### config.mk
export PLATFORM = asap7
export DESIGN_NAME = heartbeat_monitor_flat
export DESIGN_NICKNAME = d
export VERILOG_FILES = /design/src/rtl/heartbeat_pkg.sv /design/src/rtl/heartbeat_monitor_if.sv /design/src/rtl/heartbeat_gapcnt.sv /design/src/rtl/heartbeat_monitor.sv /design/src/flat_wrapper.sv
export SDC_FILE = /design/constraint.sdc
export NUM_CORES = 1
export LEC_CHECK = 0
export BUFFER_PORTS_ARGS = -buffer_cell BUFx2_ASAP7_75t_R
export CORE_MARGIN = 1
export CORE_UTILIZATION = 58
export CORNER = BC
export CTS_CLUSTER_DIAMETER = 10
export DETAILED_ROUTE_END_ITERATION = 8
export MAX_ROUTING_LAYER = M5
export PLACE_DENSITY_LB_ADDON = 0.08
export REMOVE_ABC_BUFFERS = 1
export SYNTH_ARGS = -nofsm -noshare
export SYNTH_HDL_FRONTEND = slang
export SYNTH_SLANG_ARGS = --single-unit
export TNS_END_PERCENT = 10
### constraint.sdc
# times in ps, capacitances in fF
create_clock -name clk -period 300 [get_ports clk]
set_clock_uncertainty 10 [all_clocks]
set_input_delay 30 -clock clk [delete_from_list [all_inputs] [get_ports clk]]
set_output_delay 30 -clock clk [all_outputs]
set_load 0.5 [all_outputs]
### src/rtl/heartbeat_pkg.sv
// Shared types and default parameters for the heartbeat monitor.
package heartbeat_pkg;

    // Monitor FSM states; the encoding is fixed so status readback stays stable.
    typedef enum logic [1:0] {
        SEARCH = 2'd0,
        ACTIVE = 2'd1,
        LATE   = 2'd2,
        ALARM  = 2'd3
    } hb_state_e;

    localparam int unsigned HB_DEF_W          = 16;
    localparam int unsigned HB_DEF_TIMEOUT    = 300;
    localparam int unsigned HB_DEF_MIN_PERIOD = 200;
    localparam int unsigned HB_DEF_MISS_LIMIT = 3;
    localparam int unsigned HB_DEF_CW         = 2;

endpackage

### src/rtl/heartbeat_monitor_if.sv
// Heartbeat monitor signal bundle: pulse and clear in, status out.
interface heartbeat_monitor_if
    import heartbeat_pkg::*;
#(
    parameter int unsigned W  = HB_DEF_W,
    parameter int unsigned CW = HB_DEF_CW
) ();

    logic          hb_in;
    logic          alarm_clr;
    logic          alive;
    logic          alarm;
    logic          early;
    logic [CW-1:0] miss_count;
    logic [W-1:0]  period;
    logic          period_vld;

    // Side that drives the heartbeat and reads the status.
    modport master (
        output hb_in,
        output alarm_clr,
        input  alive,
        input  alarm,
        input  early,
        input  miss_count,
        input  period,
        input  period_vld
    );

    // The monitor itself.
    modport slave (
        input  hb_in,
        input  alarm_clr,
        output alive,
        output alarm,
        output early,
        output miss_count,
        output period,
        output period_vld
    );

endinterface

### src/rtl/heartbeat_gapcnt.sv
// Saturating cycle counter measuring time since the last beat/miss/clear.
module heartbeat_gapcnt
    import heartbeat_pkg::*;
#(
    parameter int unsigned W       = HB_DEF_W,
    parameter int unsigned TIMEOUT = HB_DEF_TIMEOUT
) (
    input  logic         clk,
    input  logic         reset,
    input  logic         clr,
    output logic [W-1:0] gap,
    output logic         at_timeout
);

    localparam logic [W-1:0] GAP_TIMEOUT = W'(TIMEOUT - 1);
    localparam logic [W-1:0] GAP_MAX     = '1;

    // Count up every cycle, hold at all-ones, restart from zero on clear.
    always_ff @(posedge clk) begin
        if (reset || clr) begin
            gap <= '0;
        end else if (gap != GAP_MAX) begin
            gap <= gap + W'(1);
        end
    end

    // TIMEOUT cycles have elapsed since the last clear.
    assign at_timeout = (gap == GAP_TIMEOUT);

endmodule

### src/rtl/heartbeat_monitor.sv
// Heartbeat watchdog: locks onto the beat stream, measures the interval,
// flags early/missing beats and raises a sticky alarm after repeated faults.
module heartbeat_monitor
    import heartbeat_pkg::*;
#(
    parameter int unsigned W          = HB_DEF_W,
    parameter int unsigned TIMEOUT    = HB_DEF_TIMEOUT,
    parameter int unsigned MIN_PERIOD = HB_DEF_MIN_PERIOD,
    parameter int unsigned MISS_LIMIT = HB_DEF_MISS_LIMIT,
    parameter int unsigned CW         = HB_DEF_CW
) (
    input  logic               clk,
    input  logic               reset,
    heartbeat_monitor_if.slave bus
);

    localparam logic [W-1:0]  MIN_IV  = W'(MIN_PERIOD);
    localparam logic [W-1:0]  GAP_MAX = '1;
    localparam logic [CW-1:0] LIMIT   = CW'(MISS_LIMIT);

    hb_state_e     state_q;
    hb_state_e     state_d;

    logic          hb_q;
    logic          beat;
    logic          beat_ok;

    logic [W-1:0]  gap;
    logic          at_timeout;
    logic          gap_clr;
    logic [W-1:0]  interval;

    logic          counting;
    logic          good_beat;
    logic          early_beat;
    logic          miss;
    logic          fault;

    logic [CW-1:0] miss_q;
    logic [CW-1:0] miss_inc;
    logic          hit_limit;

    logic [W-1:0]  period_q;
    logic          period_vld_q;
    logic          early_q;
    logic          alive_d;
    logic          alarm_d;

    // Delay hb_in by one cycle so a rising edge can be detected.
    always_ff @(posedge clk) begin
        if (reset) begin
            hb_q <= 1'b0;
        end else begin
            hb_q <= bus.hb_in;
        end
    end

    assign beat    = bus.hb_in & ~hb_q;
    // alarm_clr wins over a coincident beat; the beat is discarded.
    assign beat_ok = beat & ~bus.alarm_clr;

    heartbeat_gapcnt #(
        .W       (W),
        .TIMEOUT (TIMEOUT)
    ) u_gapcnt (
        .clk        (clk),
        .reset      (reset),
        .clr        (gap_clr),
        .gap        (gap),
        .at_timeout (at_timeout)
    );

    // Interval of a beat is gap+1, held at all-ones once the counter saturates.
    assign interval = (gap == GAP_MAX) ? GAP_MAX : gap + W'(1);

    // Timeouts and early beats only count while locked and not yet alarmed.
    assign counting   = (state_q == ACTIVE) || (state_q == LATE);
    assign good_beat  = counting & beat_ok & (interval >= MIN_IV);
    assign early_beat = counting & beat_ok & (interval < MIN_IV);
    // A beat landing on the timeout cycle is on time, not a miss.
    assign miss       = counting & at_timeout & ~beat & ~bus.alarm_clr;
    assign fault      = early_beat | miss;
    assign gap_clr    = beat | miss | bus.alarm_clr;

    assign miss_inc  = (miss_q >= LIMIT) ? LIMIT : miss_q + CW'(1);
    assign hit_limit = (miss_inc == LIMIT);

    // FSM state register.
    always_ff @(posedge clk) begin
        if (reset) begin
            state_q <= SEARCH;
        end else begin
            state_q <= state_d;
        end
    end

    // FSM next-state logic.
    always_comb begin
        state_d = state_q;
        if (bus.alarm_clr) begin
            state_d = SEARCH;
        end else begin
            case (state_q)
                SEARCH: begin
                    if (beat) begin
                        state_d = ACTIVE;
                    end
                end
                ACTIVE, LATE: begin
                    if (fault) begin
                        state_d = hit_limit ? ALARM : LATE;
                    end else if (good_beat) begin
                        state_d = ACTIVE;
                    end
                end
                ALARM: begin
                    state_d = ALARM;
                end
                default: begin
                    state_d = SEARCH;
                end
            endcase
        end
    end

    // FSM status outputs decoded from the state register.
    always_comb begin
        alive_d = (state_q == ACTIVE);
        alarm_d = (state_q == ALARM);
    end

    // Fault counter, period measurement and early pulse.
    always_ff @(posedge clk) begin
        if (reset) begin
            miss_q       <= '0;
            period_q     <= '0;
            period_vld_q <= 1'b0;
            early_q      <= 1'b0;
        end else begin
            early_q <= early_beat;
            if (bus.alarm_clr) begin
                miss_q       <= '0;
                period_vld_q <= 1'b0;
            end else begin
                if (fault) begin
                    miss_q <= miss_inc;
                end else if (good_beat) begin
                    miss_q <= '0;
                end
                // The first beat after SEARCH only establishes the phase.
                if (beat_ok && (state_q != SEARCH)) begin
                    period_q     <= interval;
                    period_vld_q <= 1'b1;
                end
            end
        end
    end

    assign bus.alive      = alive_d;
    assign bus.alarm      = alarm_d;
    assign bus.early      = early_q;
    assign bus.miss_count = miss_q;
    assign bus.period     = period_q;
    assign bus.period_vld = period_vld_q;

endmodule
### src/flat_wrapper.sv
// flat-port wrapper written by rule: the top's interface ports become plain ports
module heartbeat_monitor_flat import heartbeat_pkg::*;
#(
    parameter int unsigned W          = HB_DEF_W,
    parameter int unsigned TIMEOUT    = HB_DEF_TIMEOUT,
    parameter int unsigned MIN_PERIOD = HB_DEF_MIN_PERIOD,
    parameter int unsigned MISS_LIMIT = HB_DEF_MISS_LIMIT,
    parameter int unsigned CW         = HB_DEF_CW
)
  (clk, reset, bus_hb_in, bus_alarm_clr, bus_alive, bus_alarm, bus_early, bus_miss_count, bus_period, bus_period_vld);
  heartbeat_monitor_if #(.W(W), .CW(CW)) bus_i ();
  input  logic clk;
  input  logic reset;
  input wire logic [$bits(bus_i.hb_in)-1:0] bus_hb_in;
  input wire logic [$bits(bus_i.alarm_clr)-1:0] bus_alarm_clr;
  output wire logic [$bits(bus_i.alive)-1:0] bus_alive;
  output wire logic [$bits(bus_i.alarm)-1:0] bus_alarm;
  output wire logic [$bits(bus_i.early)-1:0] bus_early;
  output wire logic [$bits(bus_i.miss_count)-1:0] bus_miss_count;
  output wire logic [$bits(bus_i.period)-1:0] bus_period;
  output wire logic [$bits(bus_i.period_vld)-1:0] bus_period_vld;
  assign bus_i.hb_in = bus_hb_in;
  assign bus_i.alarm_clr = bus_alarm_clr;
  assign bus_alive = bus_i.alive;
  assign bus_alarm = bus_i.alarm;
  assign bus_early = bus_i.early;
  assign bus_miss_count = bus_i.miss_count;
  assign bus_period = bus_i.period;
  assign bus_period_vld = bus_i.period_vld;
  heartbeat_monitor #(.W(W), .TIMEOUT(TIMEOUT), .MIN_PERIOD(MIN_PERIOD), .MISS_LIMIT(MISS_LIMIT), .CW(CW)) u_core (.clk(clk), .reset(reset), .bus(bus_i));
endmodule
### asap7_excerpts/config.mk
# From asap7/config.mk (excerpt)
# The design's config.mk overrides what is set with ?=.
export DONT_USE_CELLS          = *x1p*_ASAP7* *xp*_ASAP7*
export DONT_USE_CELLS          += SDF* ICG*
export PLACE_DENSITY ?= 0.60
export MIN_ROUTING_LAYER       ?= M2
export MIN_CLK_ROUTING_LAYER   ?= M4
export MAX_ROUTING_LAYER       ?= M7
### asap7_excerpts/tech.lef
# From asap7/lef/asap7_tech_1x_201209.lef (excerpt)
LAYER M2
  TYPE ROUTING ;
  DIRECTION HORIZONTAL ;
  WIDTH 0.018 ;
  PITCH 0.045 0.036 ;
END M2
LAYER M3
  TYPE ROUTING ;
  DIRECTION VERTICAL ;
  PITCH 0.036 ;
  WIDTH 0.018 ;
END M3
LAYER M4
  TYPE ROUTING ;
  DIRECTION HORIZONTAL ;
  PITCH 0.048 ;
  WIDTH 0.024 ;
END M4
LAYER M5
  TYPE ROUTING ;
  DIRECTION VERTICAL ;
  PITCH 0.048 ;
  WIDTH 0.024 ;
END M5
LAYER M6
  TYPE ROUTING ;
  DIRECTION HORIZONTAL ;
  PITCH 0.064 ;
  WIDTH 0.032 ;
END M6
LAYER M7
  TYPE ROUTING ;
  DIRECTION VERTICAL ;
  PITCH 0.064 ;
  WIDTH 0.032 ;
  TYPE ROUTING ;
  DIRECTION VERTICAL ;
END M7
# From asap7/lef/asap7sc7p5t_28_R_1x_220121a.lef (excerpt)
SITE asap7sc7p5t
  CLASS CORE ;
  SIZE 0.054 BY 0.270 ;
END asap7sc7p5t
### asap7_excerpts/setRC.tcl
# From asap7/setRC.tcl (excerpt)
# kohm/um and fF/um, for estimates until the routed wires are extracted.
set_layer_rc -layer M2 -resistance 4.62311E-02 -capacitance 1.84542E-01
set_layer_rc -layer M3 -resistance 3.63251E-02 -capacitance 1.53955E-01
set_layer_rc -layer M4 -resistance 2.03083E-02 -capacitance 1.89434E-01
set_layer_rc -layer M5 -resistance 1.93005E-02 -capacitance 1.71593E-01
set_layer_rc -layer M6 -resistance 1.18619E-02 -capacitance 1.76146E-01
set_layer_rc -layer M7 -resistance 1.25311E-02 -capacitance 1.47030E-01
set_wire_rc -signal -resistance 3.23151E-02 -capacitance 1.73323E-01
set_wire_rc -clock -resistance 5.13971E-02 -capacitance 1.44549E-01
### asap7_excerpts/cells.lib
/* Parts of the Liberty data used for synthesis and timing (excerpt, values as in the source).
   Cells: for some kinds of gate, the type with the most instances after synthesis (run 1). It also
   covers part of the worst setup path after synthesis (run 1). Delay tables are given for some arcs
   of that path, cut to the rows and columns near its slews and loads. Further tables are examples,
   with their first few index points only. Units and nominal conditions, the same in each file, are
   given once. Everything else is left out. */
/* asap7/lib/NLDM/asap7sc7p5t_AO_RVT_FF_nldm_211120.lib.gz */
library (asap7sc7p5t_AO_RVT_FF_nldm_211120) {
  delay_model : table_lookup;
  capacitive_load_unit (1,ff);
  leakage_power_unit : "1pW";
  time_unit : "1ps";
  voltage_unit : "1V";
  nom_temperature : 0;
  nom_voltage : 0.77;
  operating_conditions (PVT_0P77V_0C) {
    process : 1;
    temperature : 0;
    voltage : 0.77;
  }
  lu_table_template (delay_template_7x7_x1) {
    variable_1 : input_net_transition;
    variable_2 : total_output_net_capacitance;
  }
  cell (AO21x2_ASAP7_75t_R) {
    area : 0.10206;
    pin (Y) {
      direction : output;
      function : "(A1 * A2) + (B)";
      timing () {
        related_pin : "A2";
        timing_sense : positive_unate;
        timing_type : combinational;
        cell_rise (delay_template_7x7_x1) {
          index_1 ("20, 40");
          index_2 ("1.44, 2.88, 5.76");
          values ( \
            "19.1779, 21.6981, 26.057", \
            "22.9414, 25.502, 29.9545" \
          );
        }
      }
    }
    pin (A1) {
      direction : input;
      capacitance : 0.619635;
    }
    pin (A2) {
      direction : input;
      capacitance : 0.635558;
    }
    pin (B) {
      direction : input;
      capacitance : 0.635811;
    }
  }
}
/* asap7/lib/NLDM/asap7sc7p5t_INVBUF_RVT_FF_nldm_220122.lib.gz */
library (asap7sc7p5t_INVBUF_RVT_FF_nldm_211120) {
  cell (INVx1_ASAP7_75t_R) {
    area : 0.04374;
    leakage_power () {
      value : 32.6162;
    }
    pin (Y) {
      direction : output;
      function : "!A";
    }
    pin (A) {
      direction : input;
      capacitance : 0.683716;
    }
  }
}
/* asap7/lib/NLDM/asap7sc7p5t_OA_RVT_FF_nldm_211120.lib.gz */
library (asap7sc7p5t_OA_RVT_FF_nldm_211120) {
  lu_table_template (delay_template_7x7_x1) {
    variable_1 : input_net_transition;
    variable_2 : total_output_net_capacitance;
  }
  cell (OA211x2_ASAP7_75t_R) {
    area : 0.11664;
    leakage_power () {
      value : 109.87;
    }
    pin (Y) {
      direction : output;
      function : "(A1 * B * C) + (A2 * B * C)";
    }
    pin (A1) {
      direction : input;
      capacitance : 0.541166;
    }
    pin (A2) {
      direction : input;
      capacitance : 0.570419;
    }
    pin (B) {
      direction : input;
      capacitance : 0.437017;
    }
    pin (C) {
      direction : input;
      capacitance : 0.447261;
    }
  }
  cell (OA31x2_ASAP7_75t_R) {
    area : 0.2187;
    pin (Y) {
      direction : output;
      function : "(A1 * B1) + (A2 * B1) + (A3 * B1)";
      timing () {
        related_pin : "A1";
        timing_sense : positive_unate;
        timing_type : combinational;
        cell_rise (delay_template_7x7_x1) {
          index_1 ("5, 10, 20, 40");
          index_2 ("1.44, 2.88");
          values ( \
            "21.0511, 23.8419", \
            "22.3755, 25.1763", \
            "25.3348, 28.122", \
            "30.8592, 33.5804" \
          );
        }
      }
    }
    pin (A1) {
      direction : input;
      capacitance : 0.976859;
    }
    pin (A2) {
      direction : input;
      capacitance : 0.981166;
    }
    pin (A3) {
      direction : input;
      capacitance : 1.15869;
    }
    pin (B1) {
      direction : input;
      capacitance : 0.556164;
    }
  }
}
/* asap7/lib/NLDM/asap7sc7p5t_SIMPLE_RVT_FF_nldm_211120.lib.gz */
library (asap7sc7p5t_SIMPLE_RVT_FF_nldm_250407) {
  lu_table_template (delay_template_7x7) {
    variable_1 : input_net_transition;
    variable_2 : total_output_net_capacitance;
  }
  cell (AND2x2_ASAP7_75t_R) {
    area : 0.08748;
    cell_leakage_power : 91.3895;
    leakage_power () {
      value : 91.3895;
    }
    pin (Y) {
      direction : output;
      function : "(A * B)";
    }
    pin (A) {
      direction : input;
      capacitance : 0.565527;
    }
    pin (B) {
      direction : input;
      capacitance : 0.577011;
    }
  }
  cell (AND5x1_ASAP7_75t_R) {
    area : 0.11664;
    pin (Y) {
      direction : output;
      function : "(A * B * C * D * E)";
      timing () {
        related_pin : "E";
        timing_sense : positive_unate;
        timing_type : combinational;
        cell_rise (delay_template_7x7) {
          index_1 ("10, 20");
          index_2 ("5.76, 11.52, 23.04");
          values ( \
            "43.8972, 59.8088, 90.289", \
            "44.9093, 60.8201, 91.3055" \
          );
        }
      }
    }
    pin (A) {
      direction : input;
      capacitance : 0.565781;
    }
    pin (B) {
      direction : input;
      capacitance : 0.521039;
    }
    pin (C) {
      direction : input;
      capacitance : 0.519626;
    }
    pin (D) {
      direction : input;
      capacitance : 0.519304;
    }
    pin (E) {
      direction : input;
      capacitance : 0.560405;
    }
  }
  cell (NOR3x2_ASAP7_75t_R) {
    area : 0.2916;
    pin (Y) {
      direction : output;
      function : "(!A * !B * !C)";
      timing () {
        related_pin : "C";
        timing_sense : negative_unate;
        timing_type : combinational;
        cell_rise (delay_template_7x7) {
          index_1 ("20, 40, 80");
          index_2 ("1.44, 2.88, 5.76");
          values ( \
            "11.5413, 13.7232, 17.7816", \
            "13.4497, 15.9277, 20.4299", \
            "15.4917, 18.5789, 23.9819" \
          );
        }
      }
    }
    pin (A) {
      direction : input;
      capacitance : 2.90047;
    }
    pin (B) {
      direction : input;
      capacitance : 2.83544;
    }
    pin (C) {
      direction : input;
      capacitance : 2.63188;
    }
  }
  cell (OR4x1_ASAP7_75t_R) {
    area : 0.10206;
    pin (Y) {
      direction : output;
      function : "(A) + (B) + (C) + (D)";
      timing () {
        related_pin : "A";
        timing_sense : positive_unate;
        timing_type : combinational;
        cell_fall (delay_template_7x7) {
          index_1 ("20, 40");
          index_2 ("0.72, 1.44, 2.88");
          values ( \
            "25.4538, 28.3186, 33.0125", \
            "30.3312, 33.297, 38.0753" \
          );
        }
      }
    }
    pin (A) {
      direction : input;
      capacitance : 0.65693;
    }
    pin (B) {
      direction : input;
      capacitance : 0.613645;
    }
    pin (C) {
      direction : input;
      capacitance : 0.612334;
    }
    pin (D) {
      direction : input;
      capacitance : 0.630443;
    }
  }
}
/* asap7/lib/NLDM/asap7sc7p5t_SEQ_RVT_FF_nldm_220123.lib */
library (asap7sc7p5t_SEQ_RVT_FF_nldm_220123) {
  lu_table_template (delay_template_7x7) {
    variable_1 : input_net_transition;
    variable_2 : total_output_net_capacitance;
  }
  power_lut_template (passive_power_template_7x1) {
    variable_1 : input_transition_time;
  }
  cell (DFFHQNx1_ASAP7_75t_R) {
    area : 0.2916;
    leakage_power () {
      value : 150.698;
    }
    pin (QN) {
      direction : output;
      function : "IQN";
      timing () {
        related_pin : "CLK";
        timing_sense : non_unate;
        timing_type : rising_edge;
        cell_fall (delay_template_7x7) {
          index_1 ("5, 10, 20");
          index_2 ("2.88, 5.76");
          values ( \
            "41.5655, 50.4255", \
            "43.095, 51.954", \
            "45.8049, 54.6668" \
          );
        }
      }
    }
    pin (CLK) {
      direction : input;
      capacitance : 0.52201;
      internal_power () {
        when : "(!D * !QN)";
        fall_power (passive_power_template_7x1) {
          index_1 ("5, 10");
          values ( \
            "0.729938, 0.724046" \
          );
        }
      }
    }
    pin (D) {
      direction : input;
      capacitance : 0.62135;
    }
    ff (IQN,IQNN) {
      clocked_on : "CLK";
      next_state : "!D";
    }
  }
}
# Yosys cells after proc, flatten, opt, wreduce, memory -nomap -nowiden
# Index checks and enable logic that the tools add are counted.
[word_totals]
reg_bits = 39
mem_bits_rw = 0
latch_bits = 0
mem_count = 0
mem_bits_ro = 0
out_inout_bits = 22
[op_classes]
bitwise = 14
n_reduce_logical = 10
n_eq_ne = 9
shift = 0
div_mod_pow = 0
magnitude_cmp = 3
muxes = 9
n_addsub = 2
mul = 0
[ops]
columns = ["cell", "count"]
rows = [
  ["16-bit by 1-bit adder with 16-bit output (second input constant)", 1],
  ["16-bit == test (second input constant)", 1],
  ["16-bit by 9-bit == test with 1-bit output (second input constant)", 1],
  ["16-bit by 8-bit greater-or-equal comparator with 1-bit output (second input constant)", 1],
  ["16-bit by 8-bit less-than comparator with 1-bit output (second input constant)", 1],
  ["16-bit two-way mux", 1],
  ["16-bit != test (second input constant)", 1],
  ["2-bit two-way mux", 6],
  ["1-bit bitwise AND", 8],
  ["2-bit == test (second input constant)", 3],
  ["2-bit case mux with 3 select lines", 1],
  ["2-bit AND reduction", 2],
  ["2-bit nonzero test", 2],
  ["2-bit OR reduction", 2],
  ["3-bit by 1-bit != test with 1-bit output (second input constant)", 1],
  ["1-bit inverter", 3],
  ["1-bit bitwise OR", 3],
  ["2-bit by 1-bit adder with 2-bit output (second input constant)", 1],
  ["2-bit by 1-bit == test with 1-bit output (second input constant)", 1],
  ["2-bit greater-or-equal comparator (second input constant)", 1],
  ["2-bit zero test", 1],
  ["1-bit logical OR", 2],
  ["2-bit by 1-bit != test with 1-bit output (second input constant)", 1],
  ["1-bit logical AND", 1],
  ["1-bit two-way mux", 1],
]

# Logic depth before layout (Yosys ltp)
# Gate-level depths: netlist (run 1).
[depth]
word_depth = 8
mapped_depth = 9
ltp_nobuf = 6

# Hierarchy
# From an unflattened synthesis (run 1), not the netlist that was laid out.
[hier_totals]
hier_cells = 271
hier_area_um2 = 33.796
[modules_own_cells]
columns = ["module", "cells_per_inst", "area_each_um2", "n_inst"]
rows = [
  ["heartbeat_monitor", 178, 22.278, 1],
  ["heartbeat_gapcnt", 93, 11.518, 1],
]

# Least setup slack after synthesis (run 1)
# OpenSTA, ideal clock, no wires.
[synth_path]
kind = "register -> register"
start = "reg u_core.u_gapcnt.gap[4]"
end = "reg u_core.state_q[1]"
period_less_slack_ps = 237.1
arrival_time_ps = 211.9
path_buffers = 1
path_slack_ps = 62.9
stages_incl_launch_ff = 8
cell_sequence = "DFFHQNx1 OR4x1 BUFx2 NOR3x2 AO21x2 AND5x1 AND3x2 OA31x2"
[synth_between]
elab_chain_len = 7
elab_cells_between_ends = 16
[synth_rtl]
columns = ["item", "line", "text"]
rows = [
  ["start: declaration", "heartbeat_gapcnt.sv:11", "output logic [W-1:0] gap,"],
  ["start signal: assignment", "heartbeat_gapcnt.sv:23", "gap <= gap + W'(1);"],
  ["16-bit by 1-bit adder with 16-bit output (tied with other cells)", "heartbeat_monitor.sv:74", "assign interval = (gap == GAP_MAX) ? GAP_MAX : gap + W'(1);"],
  ["16-bit two-way mux / 1-bit bitwise AND (equally long branches)", "heartbeat_monitor.sv:74, heartbeat_monitor.sv:81", ""],
  ["16-bit by 8-bit less-than comparator with 1-bit output / 1-bit bitwise AND (equally long branches)", "heartbeat_monitor.sv:79, heartbeat_monitor.sv:81", ""],
  ["1-bit bitwise AND, on equally long branches", "heartbeat_monitor.sv:79, heartbeat_monitor.sv:81", ""],
  ["1-bit bitwise OR", "heartbeat_monitor.sv:82", "assign fault = early_beat | miss;"],
  ["2-bit two-way mux / 3-bit by 1-bit != test with 1-bit output (equally long branches)", "n/a", ""],
  ["2-bit case mux with 3 select lines / 2-bit AND reduction (equally long branches)", "n/a", ""],
  ["end signal: assignment", "heartbeat_monitor.sv:93", "state_q <= state_d;"],
  ["end: declaration", "heartbeat_monitor.sv:21", "hb_state_e state_q;"],
]
# Several ways; a longest one is shown, not always the timed one.
# A chain may end at the register's enable or synchronous reset.

# Worst setup path after layout (run 1)
[layout_path]
start = "reg u_core.u_gapcnt.gap[1]"
end = "reg u_core.state_q[1]"
# Same word-level chain as after synthesis.

# Cells and area after synthesis (run 1), for the excerpt's cell types
[synth_cell_usage]
columns = ["cell_type", "count", "total_area_um2"]
rows = [
  ["DFFHQNx1", 39, 11.372],
  ["INVx1", 32, 1.400],
  ["OA211x2", 17, 1.983],
  ["AND2x2", 11, 0.962],
  ["OR4x1", 5, 0.510],
  ["AND5x1", 3, 0.350],
  ["OA31x2", 2, 0.437],
  ["NOR3x2", 1, 0.292],
  ["AO21x2", 1, 0.102],
  ["other types (22)", 104, 10.979],
  ["all cells", 215, 28.387],
]

# Cell delays on the worst setup path before layout (run 1)
# OpenSTA, ideal clock, no wires.
[synth_launch]
kind = "register -> register"
launch_clk_at_ps = 0.0
[synth_path_arcs]
columns = ["cell_type", "arc", "edges", "input_slew_ps", "output_load_fF", "arc_delay_ps", "t_out_ps"]
rows = [
  ["DFFHQNx1", "CLK to QN", "rise to fall", 0.0, 4.81, 46.0, 46.0],
  ["OR4x1", "A to Y", "fall to fall", 33.8, 0.58, 28.2, 74.2],
  ["BUFx2", "A to Y", "fall to fall", 9.6, 7.04, 22.4, 96.6],
  ["NOR3x2", "C to Y", "fall to rise", 20.3, 2.81, 13.7, 110.3],
  ["AO21x2", "A2 to Y", "rise to rise", 22.2, 2.69, 21.8, 132.1],
  ["AND5x1", "E to Y", "rise to rise", 12.4, 0.65, 30.0, 162.1],
  ["AND3x2", "C to Y", "rise to rise", 11.9, 4.01, 26.6, 188.7],
  ["OA31x2", "A1 to Y", "rise to rise", 18.1, 0.62, 23.2, 211.9],
]
[synth_capture]
arrival_time_ps = 211.9
t_required_ps = 274.8
path_slack_ps = 62.9

==> results.yml, run 1 <==
placed_design:
  placedInstanceArea_um2: 30.98
  finalWeightedCongestion: 0.5937
  dp_hpwl_um: 350.7
  portBuffers: 25
timing:
  layout_min_cycle_time_ps: 257.9
  timing.slew.headroom_pct: 76.29
  fin_tns_setup_ps: 0
  final_hold_viol_count: 0
  timing_max_transition_violations_final: 0
  fmax_ghz: 3.877
  worst-slew-pin-transition_ps: 75.86
  rsz0062_at_grt: "false"
  report.final.setup_viol: 0
  period_share_pct: 85.98
yosys:
  synth-async-reset-ratio_pct: 0
  synth_top_area_cell: "DFFHQNx1_ASAP7_75t_R"
  synthesis.instances: 215
  yosys_warnings: 1
  synth_largest_type_area_fraction_pct: 40.06
  synth_top_flop_cell: "DFFHQNx1_ASAP7_75t_R"
  post_synthesis_sequential_element_count: 39
  synth.cell_area_um2: 28.39
  yosysSeqAreaShare_pct: 40.06
  largest_cells_by_area_after_synthesis: "DFFHQNx1_ASAP7_75t_R, OA211x2_ASAP7_75t_R, OA21x2_ASAP7_75t_R"
  netlist-cell-type-count: 31
  post_synth.cell_area_avg_um2: 0.1320
grt:
  global_route_wire_length_before_repair_um: 794
  largest_net_degree_at_the_start_of_global_routing: 20
  grtUsageTotal_pct: 10.21
  grt_overflow: 0
  first_global_vias: 1796
layout:
  final_nets: 245
  nFillCells: 253
  regArea_um2: 11.37
  final_design_area_excluding_fillers_um2: 31.80
  area_growth_pct: 12.02
  multi_input_comb_area_um2: 14.58
  insertedDiodeCount: 0
  post_route_cells_drive_above_1_share_pct: 43.39
clock_tree:
  clkTransAtPathRegs_ps: 26
  latest_clock_arrival_within_the_worst_skew_pair_ps: 39
  cts-buffers-inserted: 5
  clockRootBuffer: "BUFx2_ASAP7_75t_R"
  cts_max_level: 2
  cts.sinks: 39
  cts_tree: "done"
  clock_buffer_depth: 2
power_and_ir_drop:
  p_leak_nw: 20.90
  ir_worst_vdd_mv: 2.340
  power.density_nw_per_um2: 10530
setup_path:
  cp-end-kind: "register"
  critical_path.max_stage_delay_ps: 60
  worstSetupStartpointType: "register"
  critical_path.max_fanout: 10
  cp.required_ps: 322
  critical_path.cell_chain: "OR4x1 -> OR2x2 -> OR2x2 -> AOI211x1 -> AND3x2 -> OA31x2"
  timing.setup.critical_path_class: "reg2reg"
  ff2ff_setup_slack_ps: 42
  critPathArrivalTime_ps: 280
  path_common_cell: "OR2x2_ASAP7_75t_R"
  critical_path.slowest_cell: "OR4x1_ASAP7_75t_R"
route:
  route.final.wire_length_um: 481
  wl_per_cell_um: 1.647
  drt_pass1_iterations: 4
  drtAntennaViolNets: 0
  dr_total_vias: 1886
  drtIter0Drc: 36
  vias_per_cell: 6.459
  detail_route.drc_violations: 0
worst_hold_path:
  hold_class: "in2reg"
flow_run:
  maxCapViolCount: 0
floorplan:
  io_pins: 26
  die_h_um: 8.995
  rows: 25
  fp.dieArea_um2: 80.91
  effective_utilization_at_floorplan_pct: 60.37
  core_area_um2: 47.02
  die-width_um: 8.995
run_status:
  status: "complete, no violations"
-- cell usage in the layout, fill, tap and decap left out, types with 2 or more instances in the layout --
cell type and n:
DFFHQNx1_ASAP7_75t_R 39, BUFx2_ASAP7_75t_R 33, INVx1_ASAP7_75t_R 32, OA211x2_ASAP7_75t_R 17, OA21x2_ASAP7_75t_R 15, OR3x1_ASAP7_75t_R 11
AND2x2_ASAP7_75t_R 11, AO21x1_ASAP7_75t_R 10, OR2x2_ASAP7_75t_R 9, NAND2x1_ASAP7_75t_R 9, NOR2x1_ASAP7_75t_R 8, OR4x1_ASAP7_75t_R 5
AOI211x1_ASAP7_75t_R 4, XNOR2x2_ASAP7_75t_R 4, XOR2x2_ASAP7_75t_R 4, BUFx3_ASAP7_75t_R 4, NOR3x1_ASAP7_75t_R 3, AND4x1_ASAP7_75t_R 3
AND5x1_ASAP7_75t_R 3, OA31x2_ASAP7_75t_R 2, AND3x1_ASAP7_75t_R 2, AOI21x1_ASAP7_75t_R 2, AO221x1_ASAP7_75t_R 2, OAI21x1_ASAP7_75t_R 2
BUFx4f_ASAP7_75t_R 2
-- stage by stage --
stage | hold slack (ps) | total power, W | std cells | utilization, % | setup WS [ps]
3_3_place_gp | 26.01 | 0.0002348 | 282 | 65.89 | 47.03
2_1_floorplan | 15.26 | 0.0002274 | 203 | - | 31.27
5_1_grt | 0.07384 | 0.0003425 | 292 | 67.63 | 35.02
4_1_cts | 0.5488 | 0.0003360 | 292 | 67.63 | 42.82
3_5_place_dp | 26.24 | 0.0002351 | 282 | 65.89 | 41.46
6_report | 1.129 | 0.0003347 | 292 | 67.63 | 42.07
-- worst max-delay path: cells and delay by family, from the launching register on --
family	cells	cell delay, ps
compound gates	2	40
flops	1	52
simple gates	4	146
-- layout make-up --
type / count / share of cell area, %
well taps: 50 / 4.585
repair buffers: 31 / 7.290
multi-input cells: 132 / 45.85
clock buffers: 8 / 2.109
flip-flops and latches: 39 / 35.76
inverters: 32 / 4.402
-- sequential cells by signal, summed over array words and instances (netlist names) --
signal / count
u_core.bus.period_vld: 1
u_core.state_q: 2
u_core.bus.miss_count: 2
u_core.u_gapcnt.gap: 16
u_core.hb_q: 1
u_core.bus.period: 16
u_core.bus.early: 1
-- synthesized netlist by cell type (all sizes together) (3+ instances only) --
| cell | number |
|---|---|
| AND5 | 3 |
| AO21 | 11 |
| AND4 | 3 |
| OR3 | 11 |
| INV | 32 |
| XNOR2 | 4 |
| AOI211 | 4 |
| OR2 | 9 |
| DFFHQN | 39 |
| NOR2 | 8 |
| NOR3 | 4 |
| OA211 | 17 |
| OA21 | 15 |
| AND3 | 3 |
| BUF | 12 |
| OR4 | 5 |
| XOR2 | 4 |
| AND2 | 11 |
| NAND2 | 9 |
-- per-layer routing --
metal  global-route usage (%)  wire length [µm]  share of wire (%)  vias to the layer above
M7                          -                 0                  0                        -
M6                          -                 0                  0                        0
M5                      2.308                13                2.7                        0
M4                      2.676                36                7.5                       18
M3                      15.73               235                 49                       73
M2                      17.33               195                 41                     1012
M1                          -                 -                  -                      783
-- timing repair --
| item | in CTS | in global routing |
|---|---|---|
| endpoints found under the hold margin | 3 | 0 |
| setup buffers | 0 | 0 |
| hold buffers | 2 | 0 |
| gates resized for setup | 0 | 0 |
-- worst paths after layout --
path	to	cells after the start	from
worst min-delay path	u_core.bus.period[5]	3	reset
worst max-delay path	u_core.state_q[1]	6	u_core.u_gapcnt.gap[1]
worst max register to register	u_core.state_q[1]	6	u_core.u_gapcnt.gap[1]
worst min register to register	u_core.bus.period_vld	1	u_core.bus.period_vld
-- where the power goes --
group          internal, W  switching [W]
logic            0.0000126      0.0000125
registers         0.000200     0.00000251
clock network    0.0000427      0.0000643
total             0.000255      0.0000793
-- kinds of logic after synthesis --
| group | synth area share (%) |
|---|---|
| compound gates | 23.83 |
| flops | 40.06 |
| simple gates | 23.01 |
| buf+inv | 8.577 |
| xor+xnor | 4.520 |
Note: power is estimated with default switching activity, not from simulation.
==> run 2, diff against run 1 <==
--- a/config.mk
+++ b/config.mk
@@ -9,10 +9,9 @@
 export CORE_MARGIN = 1
 export CORE_UTILIZATION = 58
 export CORNER = BC
-export CTS_CLUSTER_DIAMETER = 10
 export DETAILED_ROUTE_END_ITERATION = 8
 export MAX_ROUTING_LAYER = M5
-export PLACE_DENSITY_LB_ADDON = 0.08
+export PLACE_DENSITY = 0.81
 export REMOVE_ABC_BUFFERS = 1
 export SYNTH_ARGS = -nofsm -noshare
 export SYNTH_HDL_FRONTEND = slang
==> run 2 against run 1 <==
Compared with the run above: global-route usage shrank 0.48 points; via count rose by 0.53%; fmax up 1.2%; total power grew 4.4%; critical endpoint unchanged; utilization is 0.40 points higher; first-iteration DRC count grew 14%; cell area rose by 0.60%; flip-flop and latch count unchanged; worst hold slack improved by 5.4 ps; non-clock buffer count rose by 1.
==> results.yml, run 2 (synthesis gave the netlist of run 1 again) <==
route:
  wl_m3_um: 225
  drtIter0Drc: 41
  vias_per_cell: 6.471
  drtAntennaViolNets: 0
  drt_pass1_iterations: 2
  m2_length_um: 186
  route.final.wire_length_um: 458
  m4_wirelength_um: 31
  highest_layer: "M5"
  wl_per_cell_um: 1.563
  detail_route.drc_violations: 0
  dr_total_vias: 1896
floorplan:
  fp.dieArea_um2: 80.91
  die-width_um: 8.995
  effective_utilization_at_floorplan_pct: 60.37
  rows: 25
  io_pins: 26
  die_h_um: 8.995
  core_area_um2: 47.02
layout:
  nFillCells: 265
  top_library_cells_by_usage_in_the_layout_fill_and_taps_aside: "DFFHQNx1_ASAP7_75t_R, BUFx2_ASAP7_75t_R, INVx1_ASAP7_75t_R"
  area_growth_pct: 12.69
  final_util_pct: 68.03
  post_route_cells_drive_above_1_share_pct: 43.62
  final_common_cell: "DFFHQNx1_ASAP7_75t_R"
  insertedDiodeCount: 0
  final_nets: 246
run_status:
  status: "complete, no violations"
timing:
  rsz0062_at_grt: "false"
  worst-slew-pin-transition_ps: 73.04
  timing_max_transition_violations_final: 0
  layout_min_cycle_time_ps: 254.9
  period_share_pct: 84.96
  fin_tns_setup_ps: 0
  timing.slew.headroom_pct: 77.18
  report.final.setup_viol: 0
  fmax_ghz: 3.924
  final_hold_viol_count: 0
worst_hold_path:
  min_path_cells: 3
  hold_class: "in2reg"
  hold_path_startpoint: "bus_alarm_clr"
flow_run:
  maxCapViolCount: 0
setup_path:
  worstSetupStartpointType: "register"
  timing.setup.critical_path_class: "reg2reg"
  timing.critical_path.from: "u_core.u_gapcnt.gap[1]"
  critPathArrivalTime_ps: 276
  rr_worst_depth: 6
  cp.required_ps: 321
  cp-end-kind: "register"
  critical_path.max_fanout: 10
  crit-reg2reg-launch: "u_core.u_gapcnt.gap[1]"
power_and_ir_drop:
  power_frac_comb_pct: 7.3
  netSwitchingFraction_pct: 23.36
  pwr-share-seq_pct: 58.0
  power.density_nw_per_um2: 10930
  ir_worst_vdd_mv: 2.642
  p_leak_nw: 21.09
  share_clk_of_total_power_pct: 34.8
  netSwitchingPower_w: 0.00008164
  internal_power_w: 0.0002679
grt:
  first_global_vias: 1742
  grtUsageTotal_pct: 9.731
  global_route_wire_length_before_repair_um: 752
  grt_overflow: 0
  largest_net_degree_at_the_start_of_global_routing: 20
clock_tree:
  cts-buffers-inserted: 5
  cts.sinks: 39
  cts_max_level: 2
  latest_clock_arrival_within_the_worst_skew_pair_ps: 39
  post_cts.repair.setup_buffers: 0
  clkTransAtPathRegs_ps: 28
  clockRootBuffer: "BUFx2_ASAP7_75t_R"
  cts_tree: "done"
  clock_buffer_depth: 2
placed_design:
  finalWeightedCongestion: 0.5737
  dp_hpwl_um: 328
  portBuffers: 25
[run 2: changes by cell type in the layout (fill, tap and decap cells not counted), sizes merged]
cell / delta
INV: +1
[run 2: per-layer routing]
metal	global-route usage (%)	vias up
M7	-	-
M6	-	0
M5	2.637	0
M4	2.623	20
M3	15.01	79
M2	16.02	1012
M1	-	785
[run 2: power by group through the flow]
stage | registers, W | clock network [W] | logic [W]
6_report | 0.000203 | 0.000122 | 0.0000254
2_1_floorplan | 0.000211 | 0 | 0.0000167
5_1_grt | 0.000203 | 0.000128 | 0.0000266
3_3_place_gp | 0.000211 | 0 | 0.0000245
3_5_place_dp | 0.000211 | 0 | 0.0000245
4_1_cts | 0.000203 | 0.000122 | 0.0000252
[run 2: stage by stage]
| stage | power [W] | std cells | cell area, µm² | hold WS (ps) | worst slack (ps) |
|---|---|---|---|---|---|
| 5_1_grt | 0.0003571 | 293 | 31.99 | 4.931 | 37.17 |
| 4_1_cts | 0.0003498 | 292 | 31.92 | 0.2776 | 45.93 |
| 3_3_place_gp | 0.0002350 | 282 | 30.98 | 26.41 | 47.26 |
| 2_1_floorplan | 0.0002274 | 203 | 27.35 | 15.26 | 31.27 |
| 6_report | 0.0003495 | 293 | 31.99 | 6.562 | 45.13 |
| 3_5_place_dp | 0.0002351 | 282 | 30.98 | 27.11 | 45.35 |
[run 2: area by class of cell]
class | instances | area, µm² | area share [%]
multi-input combinational | 132 | 14.58 | 45.58
sequential | 39 | 11.37 | 35.55
timing repair buffer | 32 | 2.391 | 7.475
tap | 50 | 1.458 | 4.558
inverter | 32 | 1.400 | 4.376
clock buffer | 7 | 0.7144 | 2.233
clock inverter | 1 | 0.07290 | 0.2279
[run 2: final timing paths]
| kind | slack [ps] | end |
|---|---|---|
| max reg2reg | 45 | u_core.state_q[1] |
| max | 45 | u_core.state_q[1] |
| min | 7 | u_core.bus.period_vld |
| min reg2reg | 28 | u_core.bus.period_vld |
[run 2: critical path: stages, from the launching register on]
cell                  delay (ps)
DFFHQNx1_ASAP7_75t_R          52
OR4x1_ASAP7_75t_R             58
OR2x2_ASAP7_75t_R             31
OR2x2_ASAP7_75t_R             22
AOI211x1_ASAP7_75t_R          15
AND3x2_ASAP7_75t_R            31
OA31x2_ASAP7_75t_R            24
[run 2: what timing repair did]
action / CTS / global route
gates resized for setup: 0 / 0
hold endpoints to repair: 3 / 2
hold buffers: 2 / 1
==> run 3, diff against run 2 <==
==> constraint.sdc (replaced) <==
# times in ps, capacitances in fF
create_clock -name clk -period 240 [get_ports clk]
set_clock_uncertainty 10 [all_clocks]
set_input_delay 24 -clock clk [delete_from_list [all_inputs] [get_ports clk]]
set_output_delay 24 -clock clk [all_outputs]
set_load 0.5 [all_outputs]
==> run 3 against run 2 <==
Compared with the run above: via count is 6.6% higher; non-clock buffer count is 18 higher; combinational power is 36% higher; first-iteration DRC count stayed put; sequential share of layout area is 1.6 points lower; worst hold slack worse by 4.5 ps; largest cell class unchanged.
==> results.yml, run 3 (synthesis gave the netlist of run 1 again) <==
timing:
  report.final.setup_viol: 0
  final_hold_viol_count: 0
  fin_tns_setup_ps: 0
  worst-slew-pin-transition_ps: 73.53
  timing.slew.headroom_pct: 77.02
  period_share_pct: 96.17
  rsz0062_at_grt: "false"
  layout_setup_ws_ps: 9.195
  timing_max_transition_violations_final: 0
  fmax_ghz: 4.333
  layout_min_cycle_time_ps: 230.8
route:
  detail_route.drc_violations: 0
  drtIter0Drc: 41
  drtAntennaViolNets: 0
  route.final.wire_length_um: 483
  vias_per_cell: 6.498
  wl_per_cell_um: 1.553
  dr_total_vias: 2021
  drt_pass1_iterations: 3
clock_tree:
  clkTransAtPathRegs_ps: 26
  postCtsHoldBufs: 3
  latest_clock_arrival_within_the_worst_skew_pair_ps: 39
  post_cts.resized_instances: 0
  clockRootBuffer: "BUFx2_ASAP7_75t_R"
  post_cts.repair.setup_buffers: 0
  clock_buffer_depth: 2
  cts_tree: "done"
  cts_max_level: 2
  cts-buffers-inserted: 5
  cts.sinks: 39
power_and_ir_drop:
  power.density_nw_per_um2: 12870
  post-layout-total-power_w: 0.0004311
  netSwitchingPower_w: 0.00009689
  power_frac_comb_pct: 8.0
  internal_power_w: 0.0003341
  share_clk_of_total_power_pct: 33.5
  ir_worst_vdd_mv: 2.931
  netSwitchingFraction_pct: 22.48
  pwr-share-seq_pct: 58.5
  p_leak_nw: 23.69
layout:
  post_route_cells_drive_above_1_share_pct: 47.51
  final_nets: 264
  top_library_cells_by_usage_in_the_layout_fill_and_taps_aside: "DFFHQNx1_ASAP7_75t_R, BUFx2_ASAP7_75t_R, INVx1_ASAP7_75t_R"
  final_cells: 311
  area_growth_pct: 18.03
  final_util_pct: 71.26
  final_common_cell: "DFFHQNx1_ASAP7_75t_R"
  insertedDiodeCount: 0
setup_path:
  crit-reg2reg-launch: "u_core.u_gapcnt.gap[3]"
  cp.required_ps: 261
  timing.setup.critical_path_class: "reg2reg"
  cp-end-kind: "register"
  timing.critical_path.from: "u_core.u_gapcnt.gap[3]"
  worstSetupStartpointType: "register"
  critPathArrivalTime_ps: 252
  critical_path.max_fanout: 7
placed_design:
  placement.setup.worst_slack_ps: 8.389
  numPlacedInstances: 299
  dp_hpwl_um: 360.2
  finalWeightedCongestion: 0.5743
  portBuffers: 25
run_status:
  status: "complete, no violations"
floorplan:
  core_area_um2: 47.02
  die-width_um: 8.995
  effective_utilization_at_floorplan_pct: 60.37
  io_pins: 26
  die_h_um: 8.995
  rows: 25
  fp.dieArea_um2: 80.91
worst_hold_path:
  hold_path_startpoint: "bus_alarm_clr"
  hold_class: "in2reg"
grt:
  largest_net_degree_at_the_start_of_global_routing: 20
  first_global_vias: 1880
  global_route_wire_length_before_repair_um: 805
  grt_overflow: 0
  grtUsageTotal_pct: 10.40
flow_run:
  maxCapViolCount: 0
## run 3: changes by cell type in the layout (fill, tap and decap cells not counted), sizes merged
cell,delta
BUF,+19
INV,-1
## run 3: final cells by class
| class | instances | area (µm²) |
|---|---|---|
| Clock buffer | 8 | 0.7436 |
| Inverter | 32 | 1.400 |
| Fill cell | 254 | 13.52 |
| Tap cell | 50 | 1.458 |
| Sequential cell | 39 | 11.37 |
| Timing Repair Buffer | 50 | 3.951 |
| Multi-Input combinational cell | 132 | 14.58 |
## run 3: per-layer routing
metal	global-route usage [%]	wire length (µm)	up-vias
M2	17.00	192	1083
M6	-	0	0
M7	-	0	-
M4	2.728	40	19
M3	16.25	234	98
M1	-	-	821
M5	2.747	16	0
## run 3: worst max-delay path, stage by stage (launching register included)
cell                  delay (ps)
DFFHQNx1_ASAP7_75t_R          41
OR4x1_ASAP7_75t_R             48
NOR3x2_ASAP7_75t_R            18
AO21x2_ASAP7_75t_R            22
AND5x1_ASAP7_75t_R            30
AND3x2_ASAP7_75t_R            28
OA31x2_ASAP7_75t_R            24
## run 3: final timing paths
kind | to | slack (ps) | cells after the start
max | u_core.state_q[1] | 9 | 6
min | u_core.bus.period_vld | 2 | 3
max reg2reg | u_core.state_q[1] | 9 | 6
min reg2reg | u_core.bus.period_vld | 27 | 1
## run 3: metrics by stage
stage | area [µm²] | hold slack, ps
finish | 33.50 | 2.060
global route | 33.50 | 0.3877
CTS | 33.43 | 0.5365
detailed placement | 32.47 | 26.65
global placement | 32.47 | 26.46
floorplan | 27.35 | 9.265
## run 3: power groups by stage
stage	registers [W]	logic [W]	clock network [W]
after floorplan	0.000263	0.0000208	0
after global placement	0.000262	0.0000330	0
after detailed placement	0.000262	0.0000331	0
after CTS	0.000252	0.0000344	0.000145
after global routing	0.000252	0.0000363	0.000154
final	0.000252	0.0000346	0.000144
